[src/rtl/uart_rx_oversampled_if.sv]
// Serial-line input and received-word output bundle of the oversampling UART receiver.
// The receiver side uses modport master; the driving/observing side uses modport slave.
interface uart_rx_oversampled_if;
  logic       serialdata_in;
  logic       parity_type;
  logic [7:0] parallel_dataout;
  logic       rx_valid;
  logic       parity_error;
  logic       framing_error;
  logic       rx_busy;

  modport master (
    input  serialdata_in,
    input  parity_type,
    output parallel_dataout,
    output rx_valid,
    output parity_error,
    output framing_error,
    output rx_busy
  );

  modport slave (
    output serialdata_in,
    output parity_type,
    input  parallel_dataout,
    input  rx_valid,
    input  parity_error,
    input  framing_error,
    input  rx_busy
  );
endinterface

[src/rtl/uart_rx_oversampled.sv]
// Oversampling UART receiver: 2-flop input synchroniser, free-running baud tick,
// 3-sample majority vote around the bit centre, and a frame FSM that delivers each
// word with parity/framing status on a one-cycle rx_valid strobe.
module uart_rx_oversampled #(
  parameter int unsigned Data_length = 8,   // 5..8 data bits, LSB first
  parameter bit          parity_en   = 1'b0,
  parameter int unsigned OVERSAMPLE  = 16,  // ticks per bit, >= 8 and even
  parameter int unsigned BAUD_DIV    = 27   // rx_clk cycles per tick, >= 2
) (
  input logic                   rx_clk,
  input logic                   rst,
  uart_rx_oversampled_if.master bus
);

  localparam int unsigned ScW = $clog2(OVERSAMPLE);
  localparam int unsigned BdW = (BAUD_DIV > 1) ? $clog2(BAUD_DIV) : 1;

  localparam logic [ScW-1:0] ScLast = ScW'(OVERSAMPLE - 1);
  localparam logic [ScW-1:0] ScS0   = ScW'(OVERSAMPLE / 2 - 1);
  localparam logic [ScW-1:0] ScS1   = ScW'(OVERSAMPLE / 2);
  localparam logic [ScW-1:0] ScDec  = ScW'(OVERSAMPLE / 2 + 1);
  localparam logic [BdW-1:0] BdLast = BdW'(BAUD_DIV - 1);
  localparam logic [2:0]     BitLast = 3'(Data_length - 1);

  typedef enum logic [2:0] {
    StIdle,
    StStart,
    StData,
    StParity,
    StStop
  } state_e;

  logic [1:0]     sync_q;
  logic           line;
  logic [BdW-1:0] baud_q;
  logic           tick;

  state_e         state_q;
  logic           armed_q;
  logic [ScW-1:0] sc_q;
  logic [2:0]     bit_cnt_q;
  logic [1:0]     vote_q;
  logic [7:0]     shift_q;
  logic           mismatch_q;
  logic           maj;

  logic [7:0]     data_q;
  logic           valid_q;
  logic           perr_q;
  logic           ferr_q;

  // Two-flop synchroniser; resets to the idle-high line level.
  always_ff @(posedge rx_clk or posedge rst) begin
    if (rst) begin
      sync_q <= 2'b11;
    end else begin
      sync_q <= {sync_q[0], bus.serialdata_in};
    end
  end

  assign line = sync_q[1];

  // Free-running tick divider, never re-aligned to the line.
  always_ff @(posedge rx_clk or posedge rst) begin
    if (rst) begin
      baud_q <= '0;
    end else if (baud_q == BdLast) begin
      baud_q <= '0;
    end else begin
      baud_q <= baud_q + BdW'(1);
    end
  end

  assign tick = (baud_q == BdLast);

  // Two stored samples plus the live line sample on the decision tick.
  assign maj = (vote_q[0] & vote_q[1]) | (vote_q[0] & line) | (vote_q[1] & line);

  // Frame FSM with registered outputs; everything advances only on ticks.
  always_ff @(posedge rx_clk or posedge rst) begin
    if (rst) begin
      state_q    <= StIdle;
      armed_q    <= 1'b1;
      sc_q       <= '0;
      bit_cnt_q  <= '0;
      vote_q     <= '0;
      shift_q    <= '0;
      mismatch_q <= 1'b0;
      data_q     <= '0;
      valid_q    <= 1'b0;
      perr_q     <= 1'b0;
      ferr_q     <= 1'b0;
    end else begin
      valid_q <= 1'b0;
      if (tick) begin
        // Common per-bit bookkeeping; transitions below override sc_q where needed.
        if (state_q != StIdle) begin
          sc_q <= (sc_q == ScLast) ? '0 : sc_q + ScW'(1);
          if (sc_q == ScS0) vote_q[0] <= line;
          if (sc_q == ScS1) vote_q[1] <= line;
        end
        unique case (state_q)
          StIdle: begin
            if (line) begin
              armed_q <= 1'b1;
            end else if (armed_q) begin
              // The detect tick itself is sample index 0.
              state_q    <= StStart;
              sc_q       <= ScW'(1);
              shift_q    <= '0;
              mismatch_q <= 1'b0;
            end
          end
          StStart: begin
            if (sc_q == ScDec && maj) begin
              // Glitch: drop back without touching any output.
              state_q <= StIdle;
              sc_q    <= '0;
            end else if (sc_q == ScLast) begin
              state_q   <= StData;
              bit_cnt_q <= '0;
            end
          end
          StData: begin
            if (sc_q == ScDec) shift_q[bit_cnt_q] <= maj;
            if (sc_q == ScLast) begin
              if (bit_cnt_q == BitLast) begin
                state_q <= parity_en ? StParity : StStop;
              end else begin
                bit_cnt_q <= bit_cnt_q + 3'd1;
              end
            end
          end
          StParity: begin
            if (sc_q == ScDec) mismatch_q <= (^shift_q) ^ maj ^ bus.parity_type;
            if (sc_q == ScLast) state_q <= StStop;
          end
          StStop: begin
            // Leave mid-bit so a start bit right after the stop bit is not lost.
            if (sc_q == ScDec) begin
              state_q <= StIdle;
              sc_q    <= '0;
              armed_q <= 1'b0;
              data_q  <= shift_q;
              ferr_q  <= ~maj;
              perr_q  <= parity_en ? mismatch_q : 1'b0;
              valid_q <= 1'b1;
            end
          end
          default: begin
            state_q <= StIdle;
            sc_q    <= '0;
          end
        endcase
      end
    end
  end

  assign bus.parallel_dataout = data_q;
  assign bus.rx_valid         = valid_q;
  assign bus.parity_error     = perr_q;
  assign bus.framing_error    = ferr_q;
  assign bus.rx_busy          = (state_q != StIdle);

endmodule

[src/flat_wrapper.sv]
// flat-port wrapper written by rule: the top's interface ports become plain ports
module uart_rx_oversampled_flat 
#(
  parameter int unsigned Data_length = 8,                               
  parameter bit          parity_en   = 1'b0,
  parameter int unsigned OVERSAMPLE  = 16,                                 
  parameter int unsigned BAUD_DIV    = 27                                  
)
  (rx_clk, rst, bus_serialdata_in, bus_parity_type, bus_parallel_dataout, bus_rx_valid, bus_parity_error, bus_framing_error, bus_rx_busy);
  uart_rx_oversampled_if bus_i ();
  input logic rx_clk;
  input logic rst;
  input wire logic [$bits(bus_i.serialdata_in)-1:0] bus_serialdata_in;
  input wire logic [$bits(bus_i.parity_type)-1:0] bus_parity_type;
  output wire logic [$bits(bus_i.parallel_dataout)-1:0] bus_parallel_dataout;
  output wire logic [$bits(bus_i.rx_valid)-1:0] bus_rx_valid;
  output wire logic [$bits(bus_i.parity_error)-1:0] bus_parity_error;
  output wire logic [$bits(bus_i.framing_error)-1:0] bus_framing_error;
  output wire logic [$bits(bus_i.rx_busy)-1:0] bus_rx_busy;
  assign bus_i.serialdata_in = bus_serialdata_in;
  assign bus_i.parity_type = bus_parity_type;
  assign bus_parallel_dataout = bus_i.parallel_dataout;
  assign bus_rx_valid = bus_i.rx_valid;
  assign bus_parity_error = bus_i.parity_error;
  assign bus_framing_error = bus_i.framing_error;
  assign bus_rx_busy = bus_i.rx_busy;
  uart_rx_oversampled #(.Data_length(Data_length), .parity_en(parity_en), .OVERSAMPLE(OVERSAMPLE), .BAUD_DIV(BAUD_DIV)) u_core (.rx_clk(rx_clk), .rst(rst), .bus(bus_i));
endmodule
[config.mk]
export PLATFORM = ihp-sg13g2
export DESIGN_NAME = uart_rx_oversampled_flat
export DESIGN_NICKNAME = d
export VERILOG_FILES = /design/src/rtl/uart_rx_oversampled_if.sv /design/src/rtl/uart_rx_oversampled.sv /design/src/flat_wrapper.sv
export SDC_FILE = /design/constraint.sdc
export NUM_CORES = 1
export LEC_CHECK = 0
export BUFFER_PORTS_ARGS = -buffer_cell sg13g2_buf_2
export CORE_MARGIN = 20
export CORE_UTILIZATION = 45
export DETAILED_ROUTE_END_ITERATION = 7
export GPL_ROUTABILITY_DRIVEN = 0
export PLACE_DENSITY = 0.65
export RECOVER_POWER = 100
export SLEW_MARGIN = 5
export SYNTH_ARGS = -nofsm -noshare
export SYNTH_HDL_FRONTEND = slang
export SYNTH_SLANG_ARGS = --single-unit
[constraint.sdc]
create_clock -name rx_clk -period 1.65 [get_ports rx_clk]
set_clock_uncertainty 0.15 [all_clocks]
set_input_delay 0.0825 -clock rx_clk [delete_from_list [all_inputs] [get_ports rx_clk]]
set_output_delay 0.0825 -clock rx_clk [all_outputs]
set_load 0.03 [all_outputs]
# Yosys cells after proc, flatten, opt, wreduce, memory -nomap -nowiden
# Index checks and enable logic that the tools add are counted.
[word_totals] reg_bits=38 input_bits=4 out_inout_bits=12
[op_classes] addsub=3 magnitude_cmp=2 n_eq_ne=22 muxes=35 n_bitwise=6 reduce_logical=15
[op_table] cell="$mux 3" count=12
[op_table] cell="$mux 4" count=6
[op_table] cell="$mux 8" count=3
[op_table] cell="$ne 2x1->1 const B" count=8
[op_table] cell="$pmux 4 s4" count=1
[op_table] cell="$pmux 8 s2" count=1
[op_table] cell="$pmux 3 s5" count=1
[op_table] cell="$eq 4x4->1 const B" count=3
[op_table] cell="$reduce_and 3->1" count=3
[op_table] cell="$bwmux 8" count=1
[op_table] cell="$reduce_and 8->1" count=1
[op_table] cell="$eq 3x2->1 const B" count=2
[op_table] cell="$eq 3x3->1 const B" count=2
[op_table] cell="$mux 1" count=6
[op_table] cell="$ne 2x2->1 const B" count=3
[op_table] cell="$pmux 3 s2" count=1
[op_table] cell="$reduce_and 6->1" count=1
[op_table] cell="$reduce_bool 2->1" count=3
[op_table] cell="$add 5x1->5 const B" count=1
[op_table] cell="$eq 5x5->1 const B" count=1
[op_table] cell="$mux 5" count=1
[op_table] cell="$reduce_and 5->1" count=1
[op_table] cell="$add 4x1->4 const B" count=1
[op_table] cell="$eq 4x3->1 const B" count=1
[op_table] cell="other kinds (15)" count=19

# Depth between registers and ports, before layout
# Gate-level depths: netlist of run 1.
[logic_depth] ltp_word=7 depth_mapped=7 ltp_nobuf=5

# Worst setup path before layout of run 1
# No wires, ideal clock.
[synth_path] kind="reg2reg" startpoint="register u_core.state_q[1]" endpoint="register u_core.sc_q[3]" setup_ns=0.117 arrival_time_ns=1.016 path_slack_ns=0.367 stages_incl_launch_ff=7 synth_period_minus_slack_ns=1.283 cell_sequence="dfrbpq_1 > or3_1 > buf_1 > nand4_1 > or3_1 > a22oi_1 > a21o_1"
[synth_via] elab_chain_cells=5
[synth_rtl] element="start: declaration" line="uart_rx_oversampled.sv:38" source="state_e state_q;"
[synth_rtl] element="start signal: assignment" line="uart_rx_oversampled.sv:82" source="state_q <= StIdle;"
[synth_rtl] element="start signal: assignment" line="uart_rx_oversampled.sv:108" source="state_q <= StStart;"
[synth_rtl] element="start signal: assignment" line="uart_rx_oversampled.sv:117" source="state_q <= StIdle;"
[synth_rtl] element="$reduce_bool 3->1 (*)"
[synth_rtl] element="via bus_rx_busy" line="flat_wrapper.sv:19" source="output wire logic [$bits(bus_i.rx_busy)-1:0] bus_rx_busy;"
[synth_rtl] element="$mux 4 (*)" line="uart_rx_oversampled.sv:97" source="if (state_q != StIdle) begin"
[synth_rtl] element="$mux 4" line="uart_rx_oversampled.sv:106" source="end else if (armed_q) begin"
[synth_rtl] element="$mux 4" line="uart_rx_oversampled.sv:104" source="if (line) begin"
[synth_rtl] element="$pmux 4 s4 (*)" line="uart_rx_oversampled.sv:102" source="unique case (state_q)"
[synth_rtl] element="end signal: assignment" line="uart_rx_oversampled.sv:98" source="sc_q <= (sc_q == ScLast) ? '0 : sc_q + ScW'(1);"
[synth_rtl] element="end signal: assignment" line="uart_rx_oversampled.sv:109" source="sc_q <= ScW'(1);"
[synth_rtl] element="end: declaration" line="uart_rx_oversampled.sv:40" source="logic [ScW-1:0] sc_q;"
# Mark *: on every way through the listed nets, which the timed path passes. The rest lies on a longest branch.
# A chain may end at the register's enable or synchronous reset.

# Worst setup path after layout of run 1
[layout_path] startpoint="register u_core.baud_q[4]" endpoint="register u_core.shift_q[6]"
[layout_via] elab_chain_cells=2
[layout_rtl] element="start: declaration" line="uart_rx_oversampled.sv:35" source="logic [BdW-1:0] baud_q;"
[layout_rtl] element="start signal: assignment" line="uart_rx_oversampled.sv:70" source="baud_q <= baud_q + BdW'(1);"
[layout_rtl] element="$eq 5x5->1" line="uart_rx_oversampled.sv:74" source="assign tick = (baud_q == BdLast);"
[layout_rtl] element="$reduce_and 5->1 (no source line)"
[layout_rtl] element="end signal: indexed assignment" line="uart_rx_oversampled.sv:125" source="if (sc_q == ScDec) shift_q[bit_cnt_q] <= maj;"
[layout_rtl] element="end: declaration" line="uart_rx_oversampled.sv:43" source="logic [7:0] shift_q;"
# Every way passes these cells.

==> results.cfg, run 1 <==
[grt]
antenna_found_initial = 0
track_usage_pct = 4.938
grt_start_max_net_pins = 9
grt_pass1_wl_um = 8870
overflow = 0
grt_pass1_vias = 1517

[cts]
postCtsSetupBuffers = 0
cts_buffer_depth = 2
cts_tree = built
h-tree-depth = 3
cts.repair.resized = 0
hold_buffers = 1
clk_latency_ns = 0.23
cts_sinks = 38
clock-root-buffer = buf_4
cts_buffers = 9
clk_pin_slew_worst_paths_ns = 0.04

[critical_path]
arrival_ns = 1.42
crit_required_ns = 1.61
path_class = register to register
cp-startpoint = u_core.baud_q[4]
path_max_fanout = 8
reg2reg_from = u_core.baud_q[4]
endpoint_kind = register
startpoint_type = register

[timing]
finalCritPeriodShare_pct = 88.28
max_slew_margin_pct = 89.84
fmax_ghz = 0.6866
drv_fanout = 0
rsz0062_at_grt = no
tns_ns = 0
slew_violations = 0
period_needed_ns = 1.457
hold_viol = 0
finalSetupViolCount = 0
layout_setup_ws_ns = 0.1935
worst_pin_slew_ns = 0.2548

[min_path]
hp-class = register to register
hold_start = u_core.sync_q[0]

[die]
rows = 22
nWellTaps = 0
core-area_um2 = 7385
die_w_um = 129.0
die-area_um2 = 16650
die_h_um = 129.0
start_util_pct = 48.30
io_pins = 16

[synth]
syn_avg_cell_area_um2 = 17.15
syn-cell-area_um2 = 3567
ys_ff_latch = 38
synthFlopType = dfrbpq_1
synth-seq-area-share_pct = 52.19
ys_warn_count = 1
synth_cells = 208
synthDistinctLibCells = 32
synth_fp_nets = 212

[routing]
drc = 0
viasPerCell = 6.246
vias = 1499
dr.first_iter.drc_count = 41
drt_wl_total_um = 5420
drt_pass1_iterations = 4
postRouteAntennaNets = 0
routedWlPerCell_um = 22.58

[layout]
n_fill_cell = 434
nNetsFinal = 244
n_antenna_cell = 0
drive_gt1_share_pct = 6.667
area_growth_pct = 6.867

[run]
cap_viol_max_count = 0

[placed_design]
hpwl_um = 3991
io_buffers = 13
dp_slack_ns = 0.2744

[status]
status = finished clean

[power]
irDropWorstVdd_mv = 3.846
leakagePower_nw = 236.8
power_per_cell_area_nw_per_um2 = 437.2
worst paths after layout:
check,to,slack [ns],cells past startpoint
max in group asynchronous,u_core.state_q[0],0.73,4
worst min-delay path,u_core.sync_q[1],0.04,0
worst max register to register,u_core.shift_q[6],0.19,5
worst max-delay path,u_core.shift_q[6],0.19,5
worst min register to register,u_core.sync_q[1],0.04,0
min in group asynchronous,u_core.bus.parallel_dataout[2],0.06,2
registers in the layout (all words and copies together), names as in the netlist:
signal                       count
u_core.baud_q                    5
u_core.state_q                   3
u_core.armed_q                   1
u_core.vote_q                    2
u_core.bus.framing_error         1
u_core.bus.rx_valid              1
u_core.sc_q                      4
u_core.shift_q                   8
u_core.bus.parallel_dataout      8
u_core.bit_cnt_q                 3
u_core.sync_q                    2
kinds of logic (layout without fill, tap and decap cells):
kind of cell | Yosys count | after routing | synth area share [%]
other | 1 | 1 | 0.2035
AND/OR/NAND/NOR | 91 | 91 | 23.20
flip-flops | 38 | 38 | 52.19
XOR/XNOR | 2 | 2 | 0.8139
buffers and inverters | 20 | 52 | 5.036
multiplexers | 11 | 11 | 5.595
AO/OA/AOI/OAI | 45 | 45 | 12.97
worst max-delay path, cell delays in order (launching register included):
cell and delay (ns):
dfrbpq_1 0.21, nor2b_1 0.19, nand3_1 0.19, or4_1 0.37, nor3_1 0.15, a21o_1 0.10
metrics by stage:
| step | power (mW) | utilization [%] | instances | hold slack (ns) | area (µm²) |
|---|---|---|---|---|---|
| after floorplan | 1.262 | - | 208 | -0.01666 | 3567 |
| after global placement | 1.268 | 49.95 | 228 | 0.03409 | 3689 |
| after detailed placement | 1.268 | 49.95 | 228 | 0.03422 | 3689 |
| after CTS | 1.678 | 52.09 | 240 | 0.04532 | 3847 |
| after global routing | 1.715 | 51.62 | 240 | 0.05311 | 3812 |
| final | 1.667 | 51.62 | 240 | 0.04383 | 3812 |
cells in the final DEF (no fill, tap or decap), drive strengths merged:
cell,count
nand2,17
or4,1
dfrbpq,38
nand3,10
a22oi,3
or2,2
o21ai,21
nand2b,9
tielo,1
inv,12
buf,39
nor4,4
and2,3
and3,1
or3,3
nand4,3
nor3,9
a21o,12
xnor2,2
nor2b,11
dlygate4sd3,1
mux2,11
a21oi,9
nor2,18
routing by layer:
layer,wire [µm],global-route usage (%),share of wire (%),up-vias
Metal2,2814,11.66,52,677
Metal4,84,0,1.5,0
Metal1,-,-,-,805
Metal5,0,0,0,-
Metal3,2520,8.440,46,17
where the power goes:
part | internal (mW) | switching [mW]
Sequential | 1.23 | 0.00210
Clock | 0.203 | 0.209
Combinational | 0.00710 | 0.0168
Total | 1.44 | 0.228
Yosys cell counts (2+ instances only):
cell      count  area (µm²)
buf_8         2       47.17
nand2_1      16       116.1
inv_1         9       48.99
a21oi_1       8       72.58
nor4_1        3       32.66
or2_1         2       18.14
dfrbpq_1     38        1862
nor2_1       18       130.6
a21o_1       12       152.4
buf_1         4       29.03
nor3_1        7       63.50
nand4_1       3       32.66
o21ai_1      21       190.5
nand2b_1      9       81.65
a22oi_1       3       32.55
and2_1        3       27.22
nand3_1      10       90.72
mux2_1       11       199.6
buf_2         2       18.14
nor3_2        2       32.66
xnor2_1       2       29.03
or3_1         3       38.10
buf_4         2       29.03
nor2b_1      10       90.72
final cells by class:
class | count | area [µm²] | area share, %
clock buffer | 9 | 130.6 | 3.427
clock inverter | 2 | 10.89 | 0.2856
inverter | 10 | 56.25 | 1.475
multi-input combinational | 149 | 1508 | 39.55
sequential | 38 | 1862 | 48.83
tie | 1 | 7.258 | 0.1904
timing repair buffer | 31 | 237.7 | 6.235
Note: power is estimated with default switching activity, not from simulation.
==> run 2: changes to the inputs <==
PLACE_DENSITY = 0.64   (was 0.65)
==> run 2 against run 1 <==
  * Core utilization is 0.098 points lower
  * Highest routed layer unchanged
  * Critical path type unchanged
  * Die area unchanged
  * Non-clock buffer count grew 1
  * Total power decreased by 0.78%
  * Clock power decreased by 3%
==> results.cfg, run 2 (synthesis results as in run 1) <==
[status]
status = finished clean

[run]
cap_viol_max_count = 0

[routing]
viasPerCell = 6.270
routedWlPerCell_um = 22.77
drt_pass1_iterations = 4
drc = 0
route.metal3.wl_um = 2481
postRouteAntennaNets = 0
dr.first_iter.drc_count = 135
drt_wl_total_um = 5488
drt-metal2-wl_um = 2850
vias = 1511
dr_wl_metal4_um = 156

[layout]
drive_gt1_share_pct = 6.224
nNetsFinal = 245
layout_common_cells = dfrbpq_1 (38), buf_1 (29), o21ai_1 (21), nor2_1 (18), nand2_1 (16)
area_growth_pct = 6.663
final_common_cell = dfrbpq_1
n_antenna_cell = 0

[power]
p_sw_mw = 0.2144
leakagePower_nw = 239.9
p_comb_share_pct = 1.5
power_per_cell_area_nw_per_um2 = 434.6
p_int_mw = 1.439
irDropWorstVdd_mv = 2.820
p_sw_share_pct = 12.96
power_frac_seq_pct = 74.4
clkPwrFrac_pct = 24.1

[min_path]
hold_start = u_core.sync_q[0]
holdPathEnd = u_core.sync_q[1]
min_path_cells = 0
hp-class = register to register

[grt]
grt_start_max_net_pins = 9
overflow = 0
grt_pass1_vias = 1578
grt_pass1_wl_um = 9072
track_usage_pct = 5.019
antenna_found_initial = 0

[placed_design]
hpwl_um = 4118
io_buffers = 13

[timing]
rsz0062_at_grt = no
whs_ns = 0.04552
slew_violations = 0
max_slew_margin_pct = 90.69
drv_fanout = 0
worst_pin_slew_ns = 0.2333
finalSetupViolCount = 0
fmax_ghz = 0.6969
tns_ns = 0
finalCritPeriodShare_pct = 86.96
period_needed_ns = 1.435
hold_viol = 0

[die]
io_pins = 16
rows = 22
core-area_um2 = 7385
nWellTaps = 0
start_util_pct = 48.30
die_h_um = 129.0
die_w_um = 129.0
die-area_um2 = 16650

[cts]
cts_buffers = 9
clk_latency_ns = 0.22
cts.repair.resized = 0
cts_tree = built
clock-root-buffer = buf_4
clk_pin_slew_worst_paths_ns = 0.04
hold_buffers = 1
cts_buffer_depth = 2
h-tree-depth = 3
postCtsSetupBuffers = 0
cts_sinks = 38

[critical_path]
path_cells = nor2b_2 -> nand3_1 -> nor3_1 -> nand2_1 -> buf_1 -> mux2_1
reg2reg_to = u_core.bus.parallel_dataout[0]
endpoint_kind = register
crit_required_ns = 1.61
crit_slowest_cell = dfrbpq_1
rrSetupSlack_ns = 0.22
path_max_fanout = 6
path_delay_family = simple AND/OR/NAND/NOR gates
r2r_cells = 6
arrival_ns = 1.39
path_class = register to register
reg2reg_from = u_core.baud_q[4]
cpPeakStageDelay_ns = 0.22
startpoint_type = register
cp_num_buf_inv = 1
run 2: layout make-up:
cell class / instances / area [µm²]
Clock buffer: 9 / 130.6
Clock inverter: 2 / 10.89
Fill cell: 422 / 3580
Inverter: 10 / 56.25
Multi-Input combinational cell: 149 / 1493
Sequential cell: 38 / 1862
Tie cell: 1 / 7.258
Timing Repair Buffer: 32 / 244.9
run 2: worst max-delay path by stage:
stage	startpoint	to	slack (ns)	depth (start not counted)
after floorplan	u_core.state_q[1]	u_core.sc_q[3]	0.37	6
after global placement	u_core.baud_q[1]	u_core.bus.parallel_dataout[3]	0.28	6
after detailed placement	u_core.baud_q[4]	u_core.shift_q[0]	0.25	5
after CTS	u_core.baud_q[4]	u_core.bus.parallel_dataout[0]	0.24	6
after global routing	u_core.sc_q[0]	u_core.bus.parallel_dataout[3]	0.07	6
final	u_core.baud_q[4]	u_core.bus.parallel_dataout[0]	0.22	6
run 2: routing by layer:
metal / up-vias / GRT usage, % / share of wire [%]
Metal2: 677 / 12.18 / 52
Metal4: 0 / 0 / 2.8
Metal3: 25 / 8.330 / 45
Metal1: 809 / - / -
Metal5: - / 0 / 0
run 2: through the flow:
step	area, µm²	total power, mW	setup WS (ns)	util, %	cells
3_5_place_dp	3694	1.268	0.2529	50.02	229
3_3_place_gp	3694	1.267	0.2832	50.02	229
5_1_grt	3805	1.714	0.07092	51.52	241
4_1_cts	3852	1.673	0.2424	52.16	241
2_1_floorplan	3567	1.262	0.3672	-	208
6_report	3805	1.654	0.2152	51.52	241
run 2: power by group through the flow:
stage,sequential [mW],combinational (mW),clock [mW]
after global routing,1.23,0.0276,0.457
after floorplan,1.24,0.0176,0
final,1.23,0.0247,0.399
after detailed placement,1.24,0.0237,0
after CTS,1.23,0.0254,0.418
after global placement,1.24,0.0229,0
==> run 3: changes to the inputs <==
ABC_AREA = 1   (was not set)
==> run 3 against run 2 <==
  * Register-to-register slack is essentially flat
  * Non-clock buffer count decreased by 10
  * Synthesized cell count is 6.7% higher
  * Sequential share of layout area rose by 1.5 points
  * Clock-buffer cell count stayed put
  * Largest cell class unchanged
  * Largest power group unchanged
  * Highest routed layer unchanged
==> results.cfg, run 3 <==
[timing]
rsz0062_at_grt = no
fmax_ghz = 0.6984
slew_violations = 0
max_slew_margin_pct = 90.35
tns_ns = 0
hold_viol = 0
drv_fanout = 0
period_needed_ns = 1.432
finalSetupViolCount = 0
worst_pin_slew_ns = 0.2420
finalCritPeriodShare_pct = 86.78

[die]
die-area_um2 = 16280
rows = 22
die_w_um = 127.6
start_util_pct = 47.53
die_h_um = 127.6
core-area_um2 = 7265
io_pins = 16
nWellTaps = 0

[cts]
cts_tree = built
clk_latency_ns = 0.23
h-tree-depth = 3
cts.repair.resized = 0
hold_buffers = 1
cts_buffer_depth = 2
clock-root-buffer = buf_4
cts_buffers = 9
postCtsSetupBuffers = 0
clk_pin_slew_worst_paths_ns = 0.04
cts_sinks = 38

[critical_path]
crit_path_end = bus_rx_busy
crit_required_ns = 1.42
path_max_fanout = 6
path_class = register to primary output
endpoint_kind = primary output
rrSetupSlack_ns = 0.22
r2r_cells = 8
reg2reg_from = u_core.state_q[2]
reg2reg_to = u_core.shift_q[4]
arrival_ns = 1.20
startpoint_type = register
cp-startpoint = u_core.state_q[2]

[synth]
ys_warn_count = 1
synth.top_cell.area_share_pct = 53.92
synth_fp_nets = 226
ys_ff_latch = 38
synthDistinctLibCells = 26
synth.most_common_cell = nand2_1
syn-cell-area_um2 = 3453
yosys-top-cells-count = nand2_1 (55), dfrbpq_1 (38), inv_1 (26)
syn_avg_cell_area_um2 = 15.55
synth_cells = 222
synthFlopType = dfrbpq_1
synth_top_area_cell = dfrbpq_1
synth-seq-area-share_pct = 53.92
synthTopCellsByArea = dfrbpq_1 (54%), nand2_1 (12%), nor2_1 (4.4%)

[routing]
drt_pass1_iterations = 5
dr.first_iter.drc_count = 37
routedWlPerCell_um = 19.46
vias = 1431
drt_wl_total_um = 4905
drc = 0
viasPerCell = 5.679
postRouteAntennaNets = 0

[layout]
n_antenna_cell = 0
finalInstanceArea_um2 = 3692
final_common_cell = nand2_1
drive_gt1_share_pct = 9.127
layout_common_cells = nand2_1 (57), dfrbpq_1 (38), inv_1 (30), nor2_1 (22), buf_1 (19)
nNetsFinal = 256
area_growth_pct = 6.936

[run]
cap_viol_max_count = 0

[placed_design]
hpwl_um = 3690
placed_area_um2 = 3585
io_buffers = 13

[status]
status = finished clean

[power]
irDropWorstVdd_mv = 4.352
leakagePower_nw = 233.7
power_per_cell_area_nw_per_um2 = 454.6

[min_path]
hp-class = input port to async pin

[grt]
track_usage_pct = 4.708
antenna_found_initial = 0
overflow = 0
grt_pass1_vias = 1496
grt_start_max_net_pins = 9
grt_pass1_wl_um = 8445
run 3: critical path, cell delays in order (launching register included):
cell and delay, ns:
dfrbpq_1 0.22, inv_1 0.08, nand2_1 0.12, nor2_1 0.22, inv_1 0.17, buf_1 0.17
run 3: power breakdown:
part,total [mW],switching [mW],internal [mW]
combinational,0.0351,0.0258,0.00925
clock,0.407,0.203,0.203
sequential,1.24,0.00257,1.23
run 3: worst min-delay path by stage:
stage                                 start                        endpoint  slack [ns]  cells after the start
after CTS                               rst               u_core.shift_q[3]        0.05                      2
after global placement     u_core.sync_q[0]                u_core.sync_q[1]        0.03                      0
after detailed placement   u_core.sync_q[0]                u_core.sync_q[1]        0.04                      0
final                                   rst               u_core.shift_q[3]        0.05                      2
after floorplan           bus_serialdata_in                u_core.sync_q[0]       -0.02                      1
after global routing                    rst  u_core.bus.parallel_dataout[7]        0.05                      2
run 3: per-layer routing:
metal,track usage (%),vias up,part of all wire [%],wire length [µm]
Metal1,-,790,-,-
Metal5,0,-,0,0
Metal2,11.09,623,51,2510
Metal3,8.085,18,47,2329
Metal4,0,0,1.3,65
run 3: area by class of cell:
class                           count  area (µm²)
Fill cell                         432        3573
Sequential cell                    38        1862
Multi-Input combinational cell    150        1343
Timing Repair Buffer               22       172.4
Inverter                           30       166.9
Clock buffer                        9       130.6
Clock inverter                      2       10.89
Tie cell                            1       7.258
run 3: cells by family after synthesis:
logic type      synth area share [%]
compound gates                 7.881
xor+xnor                      0.8408
buf+inv                        6.253
flops                          53.92
mux                            4.204
other cells                   0.2102
simple gates                   26.69
run 3: stage by stage:
step	worst slack [ns]	cells	util [%]	total power, mW	hold WS [ns]
final	0.2182	252	50.82	1.678	0.04595
after global routing	0.07788	252	50.82	1.735	0.05463
after CTS	0.2812	252	51.52	1.694	0.04806
after detailed placement	0.3162	240	49.35	1.286	0.03606
after global placement	0.3307	240	49.35	1.286	0.03452
after floorplan	0.5153	222	-	1.275	-0.01666
